### config.mk
export PLATFORM = asap7
export DESIGN_NAME = mux_rr_sel
export DESIGN_NICKNAME = d
export VERILOG_FILES = /design/src/rtl/mux_rr_sel.sv
export SDC_FILE = /design/constraint.sdc
export NUM_CORES = 1
export LEC_CHECK = 0
export BUFFER_PORTS_ARGS = -buffer_cell BUFx2_ASAP7_75t_R
export CAP_MARGIN = 10
export CORE_UTILIZATION = 40
export CORNER = BC
export DETAILED_ROUTE_END_ITERATION = 6
export HOLD_SLACK_MARGIN = 2.0
export PLACE_DENSITY = 0.68
export SLEW_MARGIN = 20
export SYNTH_ARGS = -nofsm -noshare
export SYNTH_HDL_FRONTEND = slang
export SYNTH_SLANG_ARGS = --single-unit
### constraint.sdc
# times in ps, capacitances in fF
create_clock -name clk -period 310 [get_ports clk]
set_clock_uncertainty 5 [all_clocks]
set_input_delay 46.5 -clock clk [delete_from_list [all_inputs] [get_ports clk]]
set_output_delay 46.5 -clock clk [all_outputs]
set_load 1 [all_outputs]
### src/rtl/mux_rr_sel.sv
// rtl/mux_rr_sel.sv - N-way W-bit registered mux with fixed-select and round-robin grant
module mux_rr_sel #(
  parameter int W    = 4,
  parameter int N    = 4,
  parameter int SELW = 2
) (
  input  logic              clk,
  input  logic              rst,
  input  logic [N*W-1:0]    in_data,
  input  logic [N-1:0]      in_valid,
  output logic [N-1:0]      in_ready,
  input  logic              mode,
  input  logic [SELW-1:0]   sel,
  output logic [W-1:0]      out_data,
  output logic [SELW-1:0]   out_ch,
  output logic              out_valid,
  input  logic              out_ready
);

  typedef enum logic {
    ST_EMPTY = 1'b0,
    ST_FULL  = 1'b1
  } state_t;

  state_t          state_q, state_d;
  logic [W-1:0]    data_q, data_d;
  logic [SELW-1:0] ch_q;
  logic [SELW-1:0] ptr_q;

  logic            fix_ok;
  logic            rr_found;
  logic [SELW-1:0] rr_idx;
  logic [SELW-1:0] rr_cand;
  logic            gnt_valid;
  logic [SELW-1:0] gnt_idx;
  logic            load_en;
  logic            xfer_in;

  // Fixed select: match sel against every real channel, so an out-of-range sel never grants
  always_comb begin
    fix_ok = 1'b0;
    for (int i = 0; i < N; i++) begin
      if (sel == SELW'(i)) begin
        fix_ok = in_valid[i];
      end
    end
  end

  // Round-robin: first valid channel searching ptr+1, ptr+2, ... modulo N
  always_comb begin
    rr_found = 1'b0;
    rr_idx   = '0;
    rr_cand  = '0;
    for (int k = 1; k <= N; k++) begin
      rr_cand = SELW'((int'(ptr_q) + k) % N);
      if (!rr_found && in_valid[rr_cand]) begin
        rr_found = 1'b1;
        rr_idx   = rr_cand;
      end
    end
  end

  // Grant selection, load enable and the single input transfer strobe
  always_comb begin
    gnt_valid = mode ? rr_found : fix_ok;
    gnt_idx   = mode ? rr_idx : sel;
    load_en   = (state_q == ST_EMPTY) | (out_ready & out_valid);
    xfer_in   = gnt_valid & load_en & ~rst;
  end

  // One-hot accept toward the granted producer; silent during reset or backpressure
  always_comb begin
    in_ready = '0;
    for (int i = 0; i < N; i++) begin
      in_ready[i] = xfer_in & (gnt_idx == SELW'(i));
    end
  end

  // Data word of the granted channel, passed bit-exact
  always_comb begin
    data_d = '0;
    for (int i = 0; i < N; i++) begin
      if (gnt_idx == SELW'(i)) begin
        data_d = in_data[i*W +: W];
      end
    end
  end

  // Output stage state register
  always_ff @(posedge clk or posedge rst) begin
    if (rst) begin
      state_q <= ST_EMPTY;
    end else begin
      state_q <= state_d;
    end
  end

  // Output stage next state: refill on input transfer, drain when consumed with nothing to load
  always_comb begin
    state_d = state_q;
    case (state_q)
      ST_EMPTY: begin
        if (xfer_in) begin
          state_d = ST_FULL;
        end
      end
      ST_FULL: begin
        if (out_ready) begin
          state_d = xfer_in ? ST_FULL : ST_EMPTY;
        end
      end
      default: state_d = ST_EMPTY;
    endcase
  end

  // Output stage outputs
  always_comb begin
    out_valid = (state_q == ST_FULL);
    out_data  = data_q;
    out_ch    = ch_q;
  end

  // Output word, source channel and round-robin pointer capture on each input transfer
  always_ff @(posedge clk or posedge rst) begin
    if (rst) begin
      data_q <= '0;
      ch_q   <= '0;
      ptr_q  <= SELW'(N - 1);
    end else if (xfer_in) begin
      data_q <= data_d;
      ch_q   <= gnt_idx;
      ptr_q  <= gnt_idx;
    end
  end

endmodule

# Word level (Yosys, flattened, before mapping)

Index checks and enable logic that the tools add are counted.

Logic and storage cells: 65
Bits in registers: 9

Add/subtract/negate cells: 4
Equal/unequal tests: 6
Reductions and logical operators: 8
Bitwise logic cells: 10
Multiplexer cells: 29
Magnitude comparators: 4

Operators by type and width:

| operator                                                                     | count |
|---|---|
| 4-bit 2-to-1 mux                                                             | 4 |
| 1-bit 2-to-1 mux                                                             | 15 |
| 2-bit by 3-bit less-than comparator with 1-bit output, second input constant | 4 |
| 2-bit 2-to-1 mux                                                             | 5 |
| 1-bit binary-select mux with 2-bit select                                    | 4 |
| 2-bit equality test, second input constant                                   | 4 |
| 1-bit bitwise AND                                                            | 7 |
| 2-bit by 1-bit adder with 2-bit output, second input constant                | 2 |
| 2-bit adder, second input constant                                           | 2 |
| 2-bit by 1-bit equality test with 1-bit output, second input constant        | 2 |
| 2-bit logical NOT                                                            | 2 |
| 1-bit logical AND                                                            | 3 |
| 1-bit logical NOT                                                            | 3 |
| 1-bit inverter                                                               | 2 |
| 1-bit case mux with 2 select lines                                           | 1 |
| 1-bit OR                                                                     | 1 |

# Longest topological paths before layout

Gate-level depths: netlist (run 1).

Depth after elaboration: 19
Depth in mapped cells: 8
Mapped depth without buffers: 6

# Least setup slack after synthesis (run 1)

Ideal clock, no wire load.

Path kind: register -> output
From: reg ptr_q[0]
To: out in_ready[2]
Data arrival time: 181.0 ps
Buffers on the path: 0
Path slack: 77.5 ps
Data required time: 258.5 ps
Cell stages (with the launch flop): 7
Cells stage by stage: DFFASRHQNx1 > AO21x1 > AND3x1 > OR4x1 > OAI21x1 > OR2x4 > NOR2x1

Cells in the longest elaborated chain, start to end: 17
Elaborated cells on any way between the ends: 32

RTL lines:

| what                                      | RTL line | source |
|---|---|---|
| start, declared                           | 28       | `logic [SELW-1:0] ptr_q;` |
| start signal, assigned                    | 128      | `ptr_q <= SELW'(N - 1);` |
| start signal, assigned                    | 132      | `ptr_q <= gnt_idx;` |
| 2-bit by 1-bit adder with 2-bit output    | 55       | `rr_cand = SELW'((int'(ptr_q) + k) % N);` |
| 1-bit binary-select mux with 2-bit select | 56       | `if (!rr_found && in_valid[rr_cand]) begin` |
| 1-bit 2-to-1 mux (implied by the code)    | 56       |  |
| 1-bit 2-to-1 mux                          | 56       |  |
| 1-bit logical NOT                         | 56       |  |
| 1-bit logical AND                         | 56       |  |
| 1-bit 2-to-1 mux                          | 56       |  |
| 1-bit logical NOT                         | 56       |  |
| 1-bit logical AND                         | 56       |  |
| 1-bit 2-to-1 mux                          | 56       |  |
| 1-bit logical NOT                         | 56       |  |
| 1-bit logical AND                         | 56       |  |
| 1-bit 2-to-1 mux                          | 56       |  |
| 1-bit 2-to-1 mux                          | 65       | `gnt_valid = mode ? rr_found : fix_ok;` |
| 1-bit bitwise AND (2 in a row)            | 68       | `xfer_in = gnt_valid & load_en & ~rst;` |
| 1-bit bitwise AND *                       | 75       | `in_ready[i] = xfer_in & (gnt_idx == SELW'(i));` |
| end, declared                             | 11       | `output logic [N-1:0] in_ready,` |

Mark *: on every way between the ends. The rest lies on a longest branch, timed or not. The select of a mux whose other input is x is not followed.

# Final worst setup path (run 1)

From: reg ptr_q[1]
To: out in_ready[0]

Same word-level chain as after synthesis.

==> results of run 1 <==
## worst paths after layout
kind                            startpoint           to  cells after the start
worst max-delay path              ptr_q[1]  in_ready[0]                      7
worst min-delay path                   rst    out_valid                      2
worst max register to register    ptr_q[1]  out_data[3]                      7
worst min register to register   out_ch[1]    out_ch[1]                      1
max in group asynchronous              rst     ptr_q[0]                      2
min in group clk                 out_ch[1]    out_ch[1]                      1
## critical path: stages (launching register included)
cell         delay, ps
DFFASRHQNx1         60
INVx1               23
AO21x1              15
AO32x1              19
AOI211x1            29
OR2x2               36
AOI21x1             12
BUFx2               15
## cells by family after synthesis
kind of cell,count (synthesis),synth area share [%]
flip-flops,9,28.2
buffers and inverters,19,8.32
AND/OR/NAND/NOR,38,30.6
other,1,0.362
AO/OA/AOI/OAI,30,32.4
## stage by stage
| step | util (%) | hold slack (ps) | setup slack (ps) | cells | power, mW |
|---|---|---|---|---|---|
| final | 55.3 | 24.8 | 18.1 | 183 | 0.211 |
| after global placement | 54.4 | 33.2 | 45.5 | 179 | 0.181 |
| after detailed placement | 54.4 | 33.4 | 42.9 | 179 | 0.181 |
| after global routing | 55.3 | 24.1 | 12.3 | 183 | 0.219 |
| after CTS | 55.3 | 24.9 | 19.7 | 183 | 0.212 |
| after floorplan | - | 31.9 | 77.5 | 105 | 0.152 |
## where the power goes
group          internal [mW]  total (mW)  switching, mW  leakage [nW]
clock network         0.0170      0.0315         0.0145         0.174
logic                 0.0557       0.106         0.0503          6.83
registers             0.0601      0.0736         0.0135          1.09
## state kept, by name (all words and copies together) (netlist names)
signal / count
out_ch: 2
out_data: 4
out_valid: 1
ptr_q: 2
## synthesized netlist by cell type
library cell | count | area [µm²]
OR3x1 | 2 | 0.175
OA21x2 | 2 | 0.204
OR5x1 | 2 | 0.233
OA211x2 | 5 | 0.583
AND3x1 | 6 | 0.525
AO21x1 | 7 | 0.612
AO22x1 | 5 | 0.656
OR4x1 | 2 | 0.204
TIEHIx1 | 1 | 0.0437
AOI211x1 | 2 | 0.350
AND2x2 | 5 | 0.437
INVx1 | 16 | 0.700
AOI21x1 | 1 | 0.117
DFFASRHQNx1 | 9 | 3.41
AO32x1 | 1 | 0.117
OAI21x1 | 3 | 0.350
AND4x1 | 1 | 0.102
OA221x2 | 4 | 0.933
NAND2x1 | 7 | 0.612
NOR2x2 | 1 | 0.146
OR2x4 | 2 | 0.233
BUFx2 | 1 | 0.0729
OR2x2 | 4 | 0.350
NAND3x1 | 1 | 0.160
NOR3x1 | 1 | 0.160
BUFx6f | 1 | 0.146
BUFx3 | 1 | 0.0875
OR3x2 | 1 | 0.102
NOR2x1 | 3 | 0.262
## routing by layer
| layer | vias to the layer above | global-route usage [%] |
|---|---|---|
| M1 | 428 | - |
| M3 | 65 | 11.8 |
| M2 | 545 | 11.2 |
| M5 | 0 | 4.96 |
| M7 | - | 0 |
| M6 | 0 | 0 |
| M4 | 30 | 1.16 |
## layout make-up
class	count	area (µm²)	share of cell area (%)
Tap cell	40	1.17	7.16
Sequential cell	9	3.41	20.9
Tie cell	9	0.394	2.42
Timing Repair Buffer	37	2.71	16.6
Multi-Input combinational cell	68	7.63	46.8
Clock buffer	4	0.292	1.79
Inverter	16	0.700	4.29
==> impl_table.tex, run 1 <==
\begin{tabular}{lr}
\hline
Metric & Value \\
\hline
\multicolumn{2}{l}{\textbf{Clocking}} \\
\quad H-tree levels & 1 \\
\quad Count of hold-fix buffers inserted at cts & 0 \\
\quad Root buffer cell & BUFx2 \\
\quad Clock tree from TritonCTS & done \\
\quad Buffers inserted during post-CTS setup optimization & 0 \\
\quad Num CTS Buffers & 3 \\
\quad PostCTS Resize Cnt & 0 \\
\quad Number of buffers on the longest clock path & 2 \\
\quad Sink count of the clock tree & 9 \\
\quad Clock network latency to the later pin of the worst-skew pair & 28 ps \\
\quad Clock-pin slew on the worst setup and hold paths & between 10 and 15 ps \\
\multicolumn{2}{l}{\textbf{Placed design}} \\
\quad Half-perimeter wire length after placement & 230 µm \\
\quad Placer Congestion & a little under 0.5 \\
\quad Standard cell area after detailed placement & around 16 µm² \\
\quad Input/output buffers & 36 \\
\multicolumn{2}{l}{\textbf{Pwr}} \\
\quad Worst IR Drop VDD & $\sim$6300 µV \\
\quad Reported leakage power & just over 8 nW \\
\quad Power per cell area & approximately 13000 nW/µm² \\
\multicolumn{2}{l}{\textbf{STA}} \\
\quad FMAX & approximately 3400 MHz \\
\quad Setup repair after global routing missed its margin & false \\
\quad Time the final worst path needs with I/O delays and setup & between 200 and 300 ps \\
\quad Slew HR & a little over 80\% \\
\quad Total negative slack for setup checks & 0 ps \\
\quad Count of final max-slew check failures & 0 \\
\quad Worst slew pin tran & $\sim$57 ps \\
\quad Period Utilization, post-route & a little over nine tenths \\
\quad Final Hold Vio Count & 0 \\
\quad Setup violations, final & 0 \\
\multicolumn{2}{l}{\textbf{Global routing}} \\
\quad Via count of the first global-routing pass & 1086 \\
\quad Global-route congestion overflow total & 0 \\
\quad Total routing usage reported by global routing & between 5 and 6\% \\
\quad Maximum number of pins on one net before global-route repair & 12 \\
\quad Wire length of the first global-routing pass & about 440 µm \\
\multicolumn{2}{l}{\textbf{Routing}} \\
\quad Total vias in the final route & around 1.1k \\
\quad First drt pass iteration count & 2 \\
\quad Uppermost signal routing layer after detailed routing & M5 \\
\quad Detailed-routed wire length on M4 & 15 µm \\
\quad First-iteration detailed-routing DRC count & 16 \\
\quad Total DRC errors in the routed layout & 0 \\
\quad Count of nets left with antenna violations after detail routing & 0 \\
\quad M2 layer wirelength in the final routing & 93 µm \\
\quad Via-per-instance ratio & 5.84 \\
\quad Final routed wire length divided by cell count & 1.45 µm \\
\quad Total wire length after detailed routing & 265 µm \\
\quad M3 wirelength from detailed routing & about 130 µm \\
\multicolumn{2}{l}{\textbf{Final layout}} \\
\quad Layout fillers & approximately 190 \\
\quad Commonest cells after routing, fill and taps aside & 40 x BUFx2, 16 x INVx1, 9 x DFFASRHQNx1, 9 x TIEHIx1 \\
\quad Leading cell type in the layout, fill and taps excluded & BUFx2 \\
\quad Post-layout instance area & roughly 16 µm² \\
\quad Antenna diodes & 0 \\
\quad Total Nets Final & 170 \\
\quad Fraction of final layout cells sized beyond drive strength 1 & between 40\% and 50\% \\
\quad Synthesis-to-layout area growth & 34.9\% \\
\multicolumn{2}{l}{\textbf{Hold path}} \\
\quad Worst Hold Class & primary input to async pin \\
\multicolumn{2}{l}{\textbf{Critical path}} \\
\quad Critical path startpoint category & flop \\
\quad Required arrival time at the worst endpoint & roughly 260 ps \\
\quad Nature of the critical path endpoint & output pin \\
\quad Category of the most critical setup path & flop to output pin \\
\quad Data arrival, critical path & roughly 240 ps \\
\quad R2r setup slk & just over 80 ps \\
\quad Crit Path Max Fanout & 8 \\
\multicolumn{2}{l}{\textbf{Logic synthesis}} \\
\quad Post-synthesis instance area & about 12 µm² \\
\quad Total of flip-flops plus latches after synthesis & 9 \\
\quad Cell count after synthesis & just under 100 \\
\quad Count of yosys warnings during synthesis & 1 \\
\quad Portion of the post-synthesis area used by sequential elements & 28.2\% \\
\quad Yosys cell types & 29 \\
\quad Post-Synthesis Mean Instance Area & approximately 0.12 µm² \\
\multicolumn{2}{l}{\textbf{Flow run}} \\
\quad Max\_cap viols & 0 \\
\multicolumn{2}{l}{\textbf{Floorplan}} \\
\quad Standard-cell rows & 20 \\
\quad Horizontal die dimension & around 7.5 µm \\
\quad Top-Level Pins & 37 \\
\quad Placeable core region & 29.5 µm² \\
\quad Height of the die & 7.50 µm \\
\quad Initial Utilization & 41.0\% \\
\quad Die Footprint & roughly 56 µm² \\
\multicolumn{2}{l}{\textbf{Run status}} \\
\quad Outcome & finished clean \\
\hline
\end{tabular}
Power figures use the tool's default switching activity.
==> inputs of run 2 (changes only) <==
- CELL_PAD_IN_SITES_DETAIL_PLACEMENT: unset -> 1
- CELL_PAD_IN_SITES_GLOBAL_PLACEMENT: unset -> 1
- PLACE_DENSITY: 0.68 -> unset
- PLACE_DENSITY_LB_ADDON: unset -> 0.1
==> impl_table.tex, run 2 (same netlist as run 1, synthesis figures left out) <==
\begin{tabular}{lr}
\hline
Metric & Value \\
\hline
\multicolumn{2}{l}{\textbf{Clocking}} \\
\quad Root buffer cell & BUFx2 \\
\quad Clock-pin slew on the worst setup and hold paths & between 10 and 15 ps \\
\quad Num CTS Buffers & 3 \\
\quad H-tree levels & 1 \\
\quad Count of hold-fix buffers inserted at cts & 0 \\
\quad Clock tree from TritonCTS & done \\
\quad Buffers inserted during post-CTS setup optimization & 0 \\
\quad Clock network latency to the later pin of the worst-skew pair & about 28 ps \\
\quad Number of buffers on the longest clock path & 2 \\
\quad Sink count of the clock tree & 9 \\
\quad PostCTS Resize Cnt & 0 \\
\multicolumn{2}{l}{\textbf{Critical path}} \\
\quad Crit Path Max Fanout & 10 \\
\quad Peak per-stage delay on the critical path & approximately 60 ps \\
\quad CP Buf/Inv Count & 2 \\
\quad Path depth of the worst reg2reg path & 6 \\
\quad Cell with the largest stage delay on the worst path & DFFASRHQNx1 \\
\quad Kind of cell adding the most delay to the critical path & simple AND/OR/NAND/NOR gates \\
\quad Launch point of the worst reg-to-reg path & ptr\_q[1] \\
\quad Critical path startpoint category & flop \\
\quad Data arrival, critical path & about 250 ps \\
\quad Required arrival time at the worst endpoint & roughly 260 ps \\
\quad Worst reg2reg path endpoint & out\_data[0] \\
\quad Nature of the critical path endpoint & output pin \\
\quad Cell-by-cell trace of the critical path & INVx1 > AND3x1 > OR4x1 > OAI21x1 > OR2x4 > NOR2x1 > BUFx2 \\
\quad R2r setup slk & approximately 84 ps \\
\quad Category of the most critical setup path & flop to output pin \\
\multicolumn{2}{l}{\textbf{Pwr}} \\
\quad Relative contribution of combinational cells to total power & approximately half \\
\quad Reported leakage power & around 8 nW \\
\quad Switching share of power & a little under two fifths \\
\quad Internal power consumption & roughly 0.13 mW \\
\quad Sequential cell fraction of total power & between 30\% and 40\% \\
\quad Switching power & a little under 0.08 mW \\
\quad Worst IR Drop VDD & 5680 µV \\
\quad Portion of total power attributed to the clock network & $\sim$15\% \\
\quad Power per cell area & 12900 nW/µm² \\
\multicolumn{2}{l}{\textbf{STA}} \\
\quad Slew HR & 81.6\% \\
\quad Total negative slack for setup checks & 0 ps \\
\quad Setup WS post-layout & about 12 ps \\
\quad Setup repair after global routing missed its margin & false \\
\quad Count of final max-slew check failures & 0 \\
\quad Final Hold Vio Count & 0 \\
\quad Setup violations, final & 0 \\
\quad Period Utilization, post-route & between 90 and 100\% \\
\quad Post-Route Hold Slack & between 20 and 30 ps \\
\quad FMAX & around 3400 MHz \\
\quad Worst slew pin tran & approximately 59 ps \\
\quad Time the final worst path needs with I/O delays and setup & 298 ps \\
\multicolumn{2}{l}{\textbf{Placed design}} \\
\quad Half-perimeter wire length after placement & between 200 and 250 µm \\
\quad Number of instances in the placed design & between 150 and 200 \\
\quad Setup WS pre-CTS & $\sim$41 ps \\
\quad Input/output buffers & 36 \\
\quad Placer Congestion & 0.502 \\
\multicolumn{2}{l}{\textbf{Final layout}} \\
\quad Fraction of final layout cells sized beyond drive strength 1 & a little under half \\
\quad Total Nets Final & 169 \\
\quad Synthesis-to-layout area growth & 34.1\% \\
\quad Antenna diodes & 0 \\
\quad Number of flip-flops under the largest register name & 4 \\
\quad Leading cell type in the layout, fill and taps excluded & BUFx2 \\
\quad Final instance count without filler cells & around 180 \\
\quad Commonest cells after routing, fill and taps aside & 40 x BUFx2, 16 x INVx1, 9 x DFFASRHQNx1, 9 x TIEHIx1 \\
\quad Layout fillers & 247 \\
\multicolumn{2}{l}{\textbf{Routing}} \\
\quad Total vias in the final route & around 1.1k \\
\quad Total DRC errors in the routed layout & 0 \\
\quad Total wire length after detailed routing & about 280 µm \\
\quad Final routed wire length divided by cell count & 1.51 µm \\
\quad Count of nets left with antenna violations after detail routing & 0 \\
\quad First drt pass iteration count & 2 \\
\quad Via-per-instance ratio & 5.85 \\
\quad First-iteration detailed-routing DRC count & 20 \\
\multicolumn{2}{l}{\textbf{Floorplan}} \\
\quad Initial Utilization & between 40 and 50\% \\
\quad Die Footprint & $\sim$56 µm² \\
\quad Standard-cell rows & 20 \\
\quad Placeable core region & about 29 µm² \\
\quad Height of the die & 7.50 µm \\
\quad Top-Level Pins & 37 \\
\quad Horizontal die dimension & 7.50 µm \\
\multicolumn{2}{l}{\textbf{Hold path}} \\
\quad Worst Hold Class & primary input to async pin \\
\multicolumn{2}{l}{\textbf{Global routing}} \\
\quad Global-route congestion overflow total & 0 \\
\quad Wire length of the first global-routing pass & 462 µm \\
\quad Via count of the first global-routing pass & 1106 \\
\quad Maximum number of pins on one net before global-route repair & 12 \\
\quad Total routing usage reported by global routing & approximately 6.3\% \\
\multicolumn{2}{l}{\textbf{Run status}} \\
\quad Outcome & finished clean \\
\multicolumn{2}{l}{\textbf{Flow run}} \\
\quad Max\_cap viols & 0 \\
\hline
\end{tabular}
==> run 2: how the worst max path moves through the flow <==
stage	slack [ps]	start	end	cells past startpoint
CTS	9	ptr_q[1]	in_ready[2]	7
floorplan	77	ptr_q[0]	in_ready[2]	6
detailed placement	41	mode	in_ready[0]	8
finish	12	ptr_q[1]	in_ready[2]	7
global placement	42	mode	in_ready[0]	8
global route	3	ptr_q[1]	in_ready[2]	7
==> run 2: power groups by stage <==
stage	combinational, mW	clock (mW)	sequential (mW)
finish	0.105	0.0317	0.0731
global route	0.111	0.0336	0.0742
CTS	0.106	0.0326	0.0731
detailed placement	0.106	0	0.0739
global placement	0.104	0	0.0737
floorplan	0.0823	0	0.0699
==> run 2: layout make-up <==
class,instances,area (µm²),area share (%)
Clock buffer,4,0.292,1.80
Inverter,16,0.700,4.32
Multi-Input combinational cell,68,7.63,47.0
Sequential cell,9,3.41,21.0
Tap cell,40,1.17,7.19
Tie cell,9,0.394,2.43
Timing Repair Buffer,36,2.62,16.2
==> run 2: per-layer routing <==
metal  wire length, µm  vias up  track usage, %
M7                   0        -               0
M6                   0        0               0
M5                  18        0            4.00
M4                  20       25            1.60
M3                 128       58            11.7
M2                 108      556            13.6
M1                   -      426               -
==> run 2: worst reg2reg max path: stages, from the launching register on <==
cell	delay [ps]
DFFASRHQNx1	60
INVx1	20
AND3x1	17
OR4x1	37
OAI21x1	29
AO22x1	28
OA221x2	17
==> run 2: stage by stage <==
stage | total power [mW] | utilization [%] | cell area, µm²
after global routing | 0.219 | 55.0 | 16.2
after detailed placement | 0.180 | 54.1 | 15.9
final | 0.210 | 55.0 | 16.2
after floorplan | 0.152 | - | 12.4
after CTS | 0.212 | 55.0 | 16.2
after global placement | 0.178 | 54.1 | 15.9
==> inputs of run 3 (changes only) <==
--- a/config.mk
+++ b/config.mk
@@ -15,2 +15,3 @@
 export HOLD_SLACK_MARGIN = 2.0
+export MAX_ROUTING_LAYER = M5
 export PLACE_DENSITY_LB_ADDON = 0.1
==> constraint.sdc (replaced) <==
# times in ps, capacitances in fF
create_clock -name clk -period 310 [get_ports clk]
set_clock_uncertainty 5 [all_clocks]
set_input_delay 31 -clock clk [delete_from_list [all_inputs] [get_ports clk]]
set_output_delay 31 -clock clk [all_outputs]
set_load 1 [all_outputs]
==> impl_table.tex, run 3 (same netlist as run 1, synthesis figures left out) <==
\begin{tabular}{lr}
\hline
Metric & Value \\
\hline
\multicolumn{2}{l}{\textbf{Critical path}} \\
\quad Launch point of the worst reg-to-reg path & ptr\_q[1] \\
\quad Required arrival time at the worst endpoint & around 270 ps \\
\quad Category of the most critical setup path & flop to output pin \\
\quad Critical path startpoint category & flop \\
\quad Crit Path Max Fanout & 10 \\
\quad Data arrival, critical path & 250 ps \\
\quad Worst reg2reg path endpoint & out\_data[0] \\
\quad Endpoint of the worst setup timing path & in\_ready[2] \\
\quad Path depth of the worst reg2reg path & 6 \\
\quad Origin of the worst setup path & ptr\_q[1] \\
\quad R2r setup slk & 81 ps \\
\quad Nature of the critical path endpoint & output pin \\
\multicolumn{2}{l}{\textbf{Routing}} \\
\quad Total wire length after detailed routing & about 280 µm \\
\quad Total vias in the final route & between 1k and 1.5k \\
\quad Count of nets left with antenna violations after detail routing & 0 \\
\quad M2 layer wirelength in the final routing & $\sim$110 µm \\
\quad M3 wirelength from detailed routing & roughly 130 µm \\
\quad Total DRC errors in the routed layout & 0 \\
\quad First drt pass iteration count & 2 \\
\quad First-iteration detailed-routing DRC count & 23 \\
\quad Final routed wire length divided by cell count & roughly 1.6 µm \\
\quad Via-per-instance ratio & around 6.0 \\
\quad Detailed-routed wire length on M4 & 20 µm \\
\multicolumn{2}{l}{\textbf{Global routing}} \\
\quad Global-route congestion overflow total & 0 \\
\quad Wire length of the first global-routing pass & between 400 and 500 µm \\
\quad Maximum number of pins on one net before global-route repair & 12 \\
\quad Total routing usage reported by global routing & roughly 8.3\% \\
\quad Via count of the first global-routing pass & around 1.0k \\
\multicolumn{2}{l}{\textbf{Final layout}} \\
\quad Fraction of final layout cells sized beyond drive strength 1 & 45.1\% \\
\quad Antenna diodes & 0 \\
\quad Total Nets Final & $\sim$170 \\
\quad Leading cell type in the layout, fill and taps excluded & BUFx2 \\
\quad Number of flip-flops under the largest register name & 4 \\
\quad Core utilization of the finished layout & about 55\% \\
\quad Commonest cells after routing, fill and taps aside & 40 x BUFx2, 16 x INVx1, 9 x DFFASRHQNx1, 9 x TIEHIx1 \\
\quad Synthesis-to-layout area growth & 34.1\% \\
\multicolumn{2}{l}{\textbf{Floorplan}} \\
\quad Top-Level Pins & 37 \\
\quad Placeable core region & 29.5 µm² \\
\quad Height of the die & 7.50 µm \\
\quad Standard-cell rows & 20 \\
\quad Horizontal die dimension & approximately 7.5 µm \\
\quad Initial Utilization & between 40\% and 50\% \\
\quad Die Footprint & between 50 and 60 µm² \\
\multicolumn{2}{l}{\textbf{Clocking}} \\
\quad PostCTS Resize Cnt & 0 \\
\quad Clock network latency to the later pin of the worst-skew pair & 29 ps \\
\quad H-tree levels & 1 \\
\quad Number of buffers on the longest clock path & 2 \\
\quad Num CTS Buffers & 3 \\
\quad Sink count of the clock tree & 9 \\
\quad Clock-pin slew on the worst setup and hold paths & between 10 and 15 ps \\
\quad Count of hold-fix buffers inserted at cts & 0 \\
\quad Clock tree from TritonCTS & done \\
\quad Root buffer cell & BUFx2 \\
\quad Buffers inserted during post-CTS setup optimization & 0 \\
\multicolumn{2}{l}{\textbf{Pwr}} \\
\quad Power per cell area & roughly 13000 nW/µm² \\
\quad Reported leakage power & between 8 and 9 nW \\
\quad Worst IR Drop VDD & between 5000 and 6000 µV \\
\multicolumn{2}{l}{\textbf{Hold path}} \\
\quad Worst Hold Class & primary input to async pin \\
\multicolumn{2}{l}{\textbf{STA}} \\
\quad Setup repair after global routing missed its margin & false \\
\quad Final Hold Vio Count & 0 \\
\quad Post-Route Hold Slack & 9.47 ps \\
\quad Setup violations, final & 0 \\
\quad FMAX & around 3500 MHz \\
\quad Worst slew pin tran & between 60 and 70 ps \\
\quad Time the final worst path needs with I/O delays and setup & roughly 290 ps \\
\quad Slew HR & between 80\% and 90\% \\
\quad Total negative slack for setup checks & 0 ps \\
\quad Count of final max-slew check failures & 0 \\
\quad Period Utilization, post-route & roughly 90\% \\
\multicolumn{2}{l}{\textbf{Placed design}} \\
\quad Placer Congestion & 0.508 \\
\quad Half-perimeter wire length after placement & approximately 240 µm \\
\quad Input/output buffers & 36 \\
\multicolumn{2}{l}{\textbf{Flow run}} \\
\quad Max\_cap viols & 0 \\
\multicolumn{2}{l}{\textbf{Run status}} \\
\quad Outcome & finished clean \\
\hline
\end{tabular}
==> run 3: cell counts in the layout (fill, tap and decap cells not counted) <==
No cell type changed its count.
==> run 3: worst min-delay path by stage <==
stage                           end  cells past startpoint  startpoint
after floorplan           out_ch[0]                      1         rst
after global placement    out_ch[1]                      1   out_ch[1]
after detailed placement  out_ch[1]                      1   out_ch[1]
after CTS                 out_ch[0]                      2         rst
after global routing      out_valid                      2         rst
final                     out_valid                      2         rst
==> run 3: per-layer routing <==
layer	global-route usage, %	share of wire (%)	vias to the layer above
M5	3.85	7.4	0
M2	14.6	40	563
M3	11.6	45	71
M1	-	-	426
M6	-	0	0
M7	-	0	-
M4	1.31	7.0	26
==> run 3: per-stage QoR <==
| stage | power (mW) | instance area (µm²) | cells | setup slack, ps |
|---|---|---|---|---|
| after floorplan | 0.152 | 12.4 | 105 | 93.0 |
| final | 0.210 | 16.2 | 182 | 24.4 |
| after CTS | 0.212 | 16.2 | 182 | 24.6 |
| after global routing | 0.218 | 16.2 | 182 | 12.3 |
| after global placement | 0.178 | 15.9 | 178 | 62.2 |
| after detailed placement | 0.179 | 15.9 | 178 | 57.9 |
==> run 3: layout make-up <==
| type | instances | area, µm² |
|---|---|---|
| Clock buffer | 4 | 0.292 |
| Fill cell | 246 | 13.2 |
| Inverter | 16 | 0.700 |
| Multi-Input combinational cell | 68 | 7.63 |
| Sequential cell | 9 | 3.41 |
| Tap cell | 40 | 1.17 |
| Tie cell | 9 | 0.394 |
| Timing Repair Buffer | 36 | 2.62 |
==> run 3: worst max-delay path, cell delays in order (launching register included) <==
cell and delay [ps]:
DFFASRHQNx1 60, INVx1 20, AND3x1 16, OR4x1 37, OAI21x1 31, OR2x4 31, NOR2x1 7, BUFx2 16
==> run 3: report_power, final <==
| group | switching [mW] | internal (mW) | total (mW) |
|---|---|---|---|
| clock network | 0.0154 | 0.0171 | 0.0324 |
| registers | 0.0125 | 0.0601 | 0.0725 |
| logic | 0.0508 | 0.0545 | 0.105 |
| total | 0.0787 | 0.132 | 0.210 |
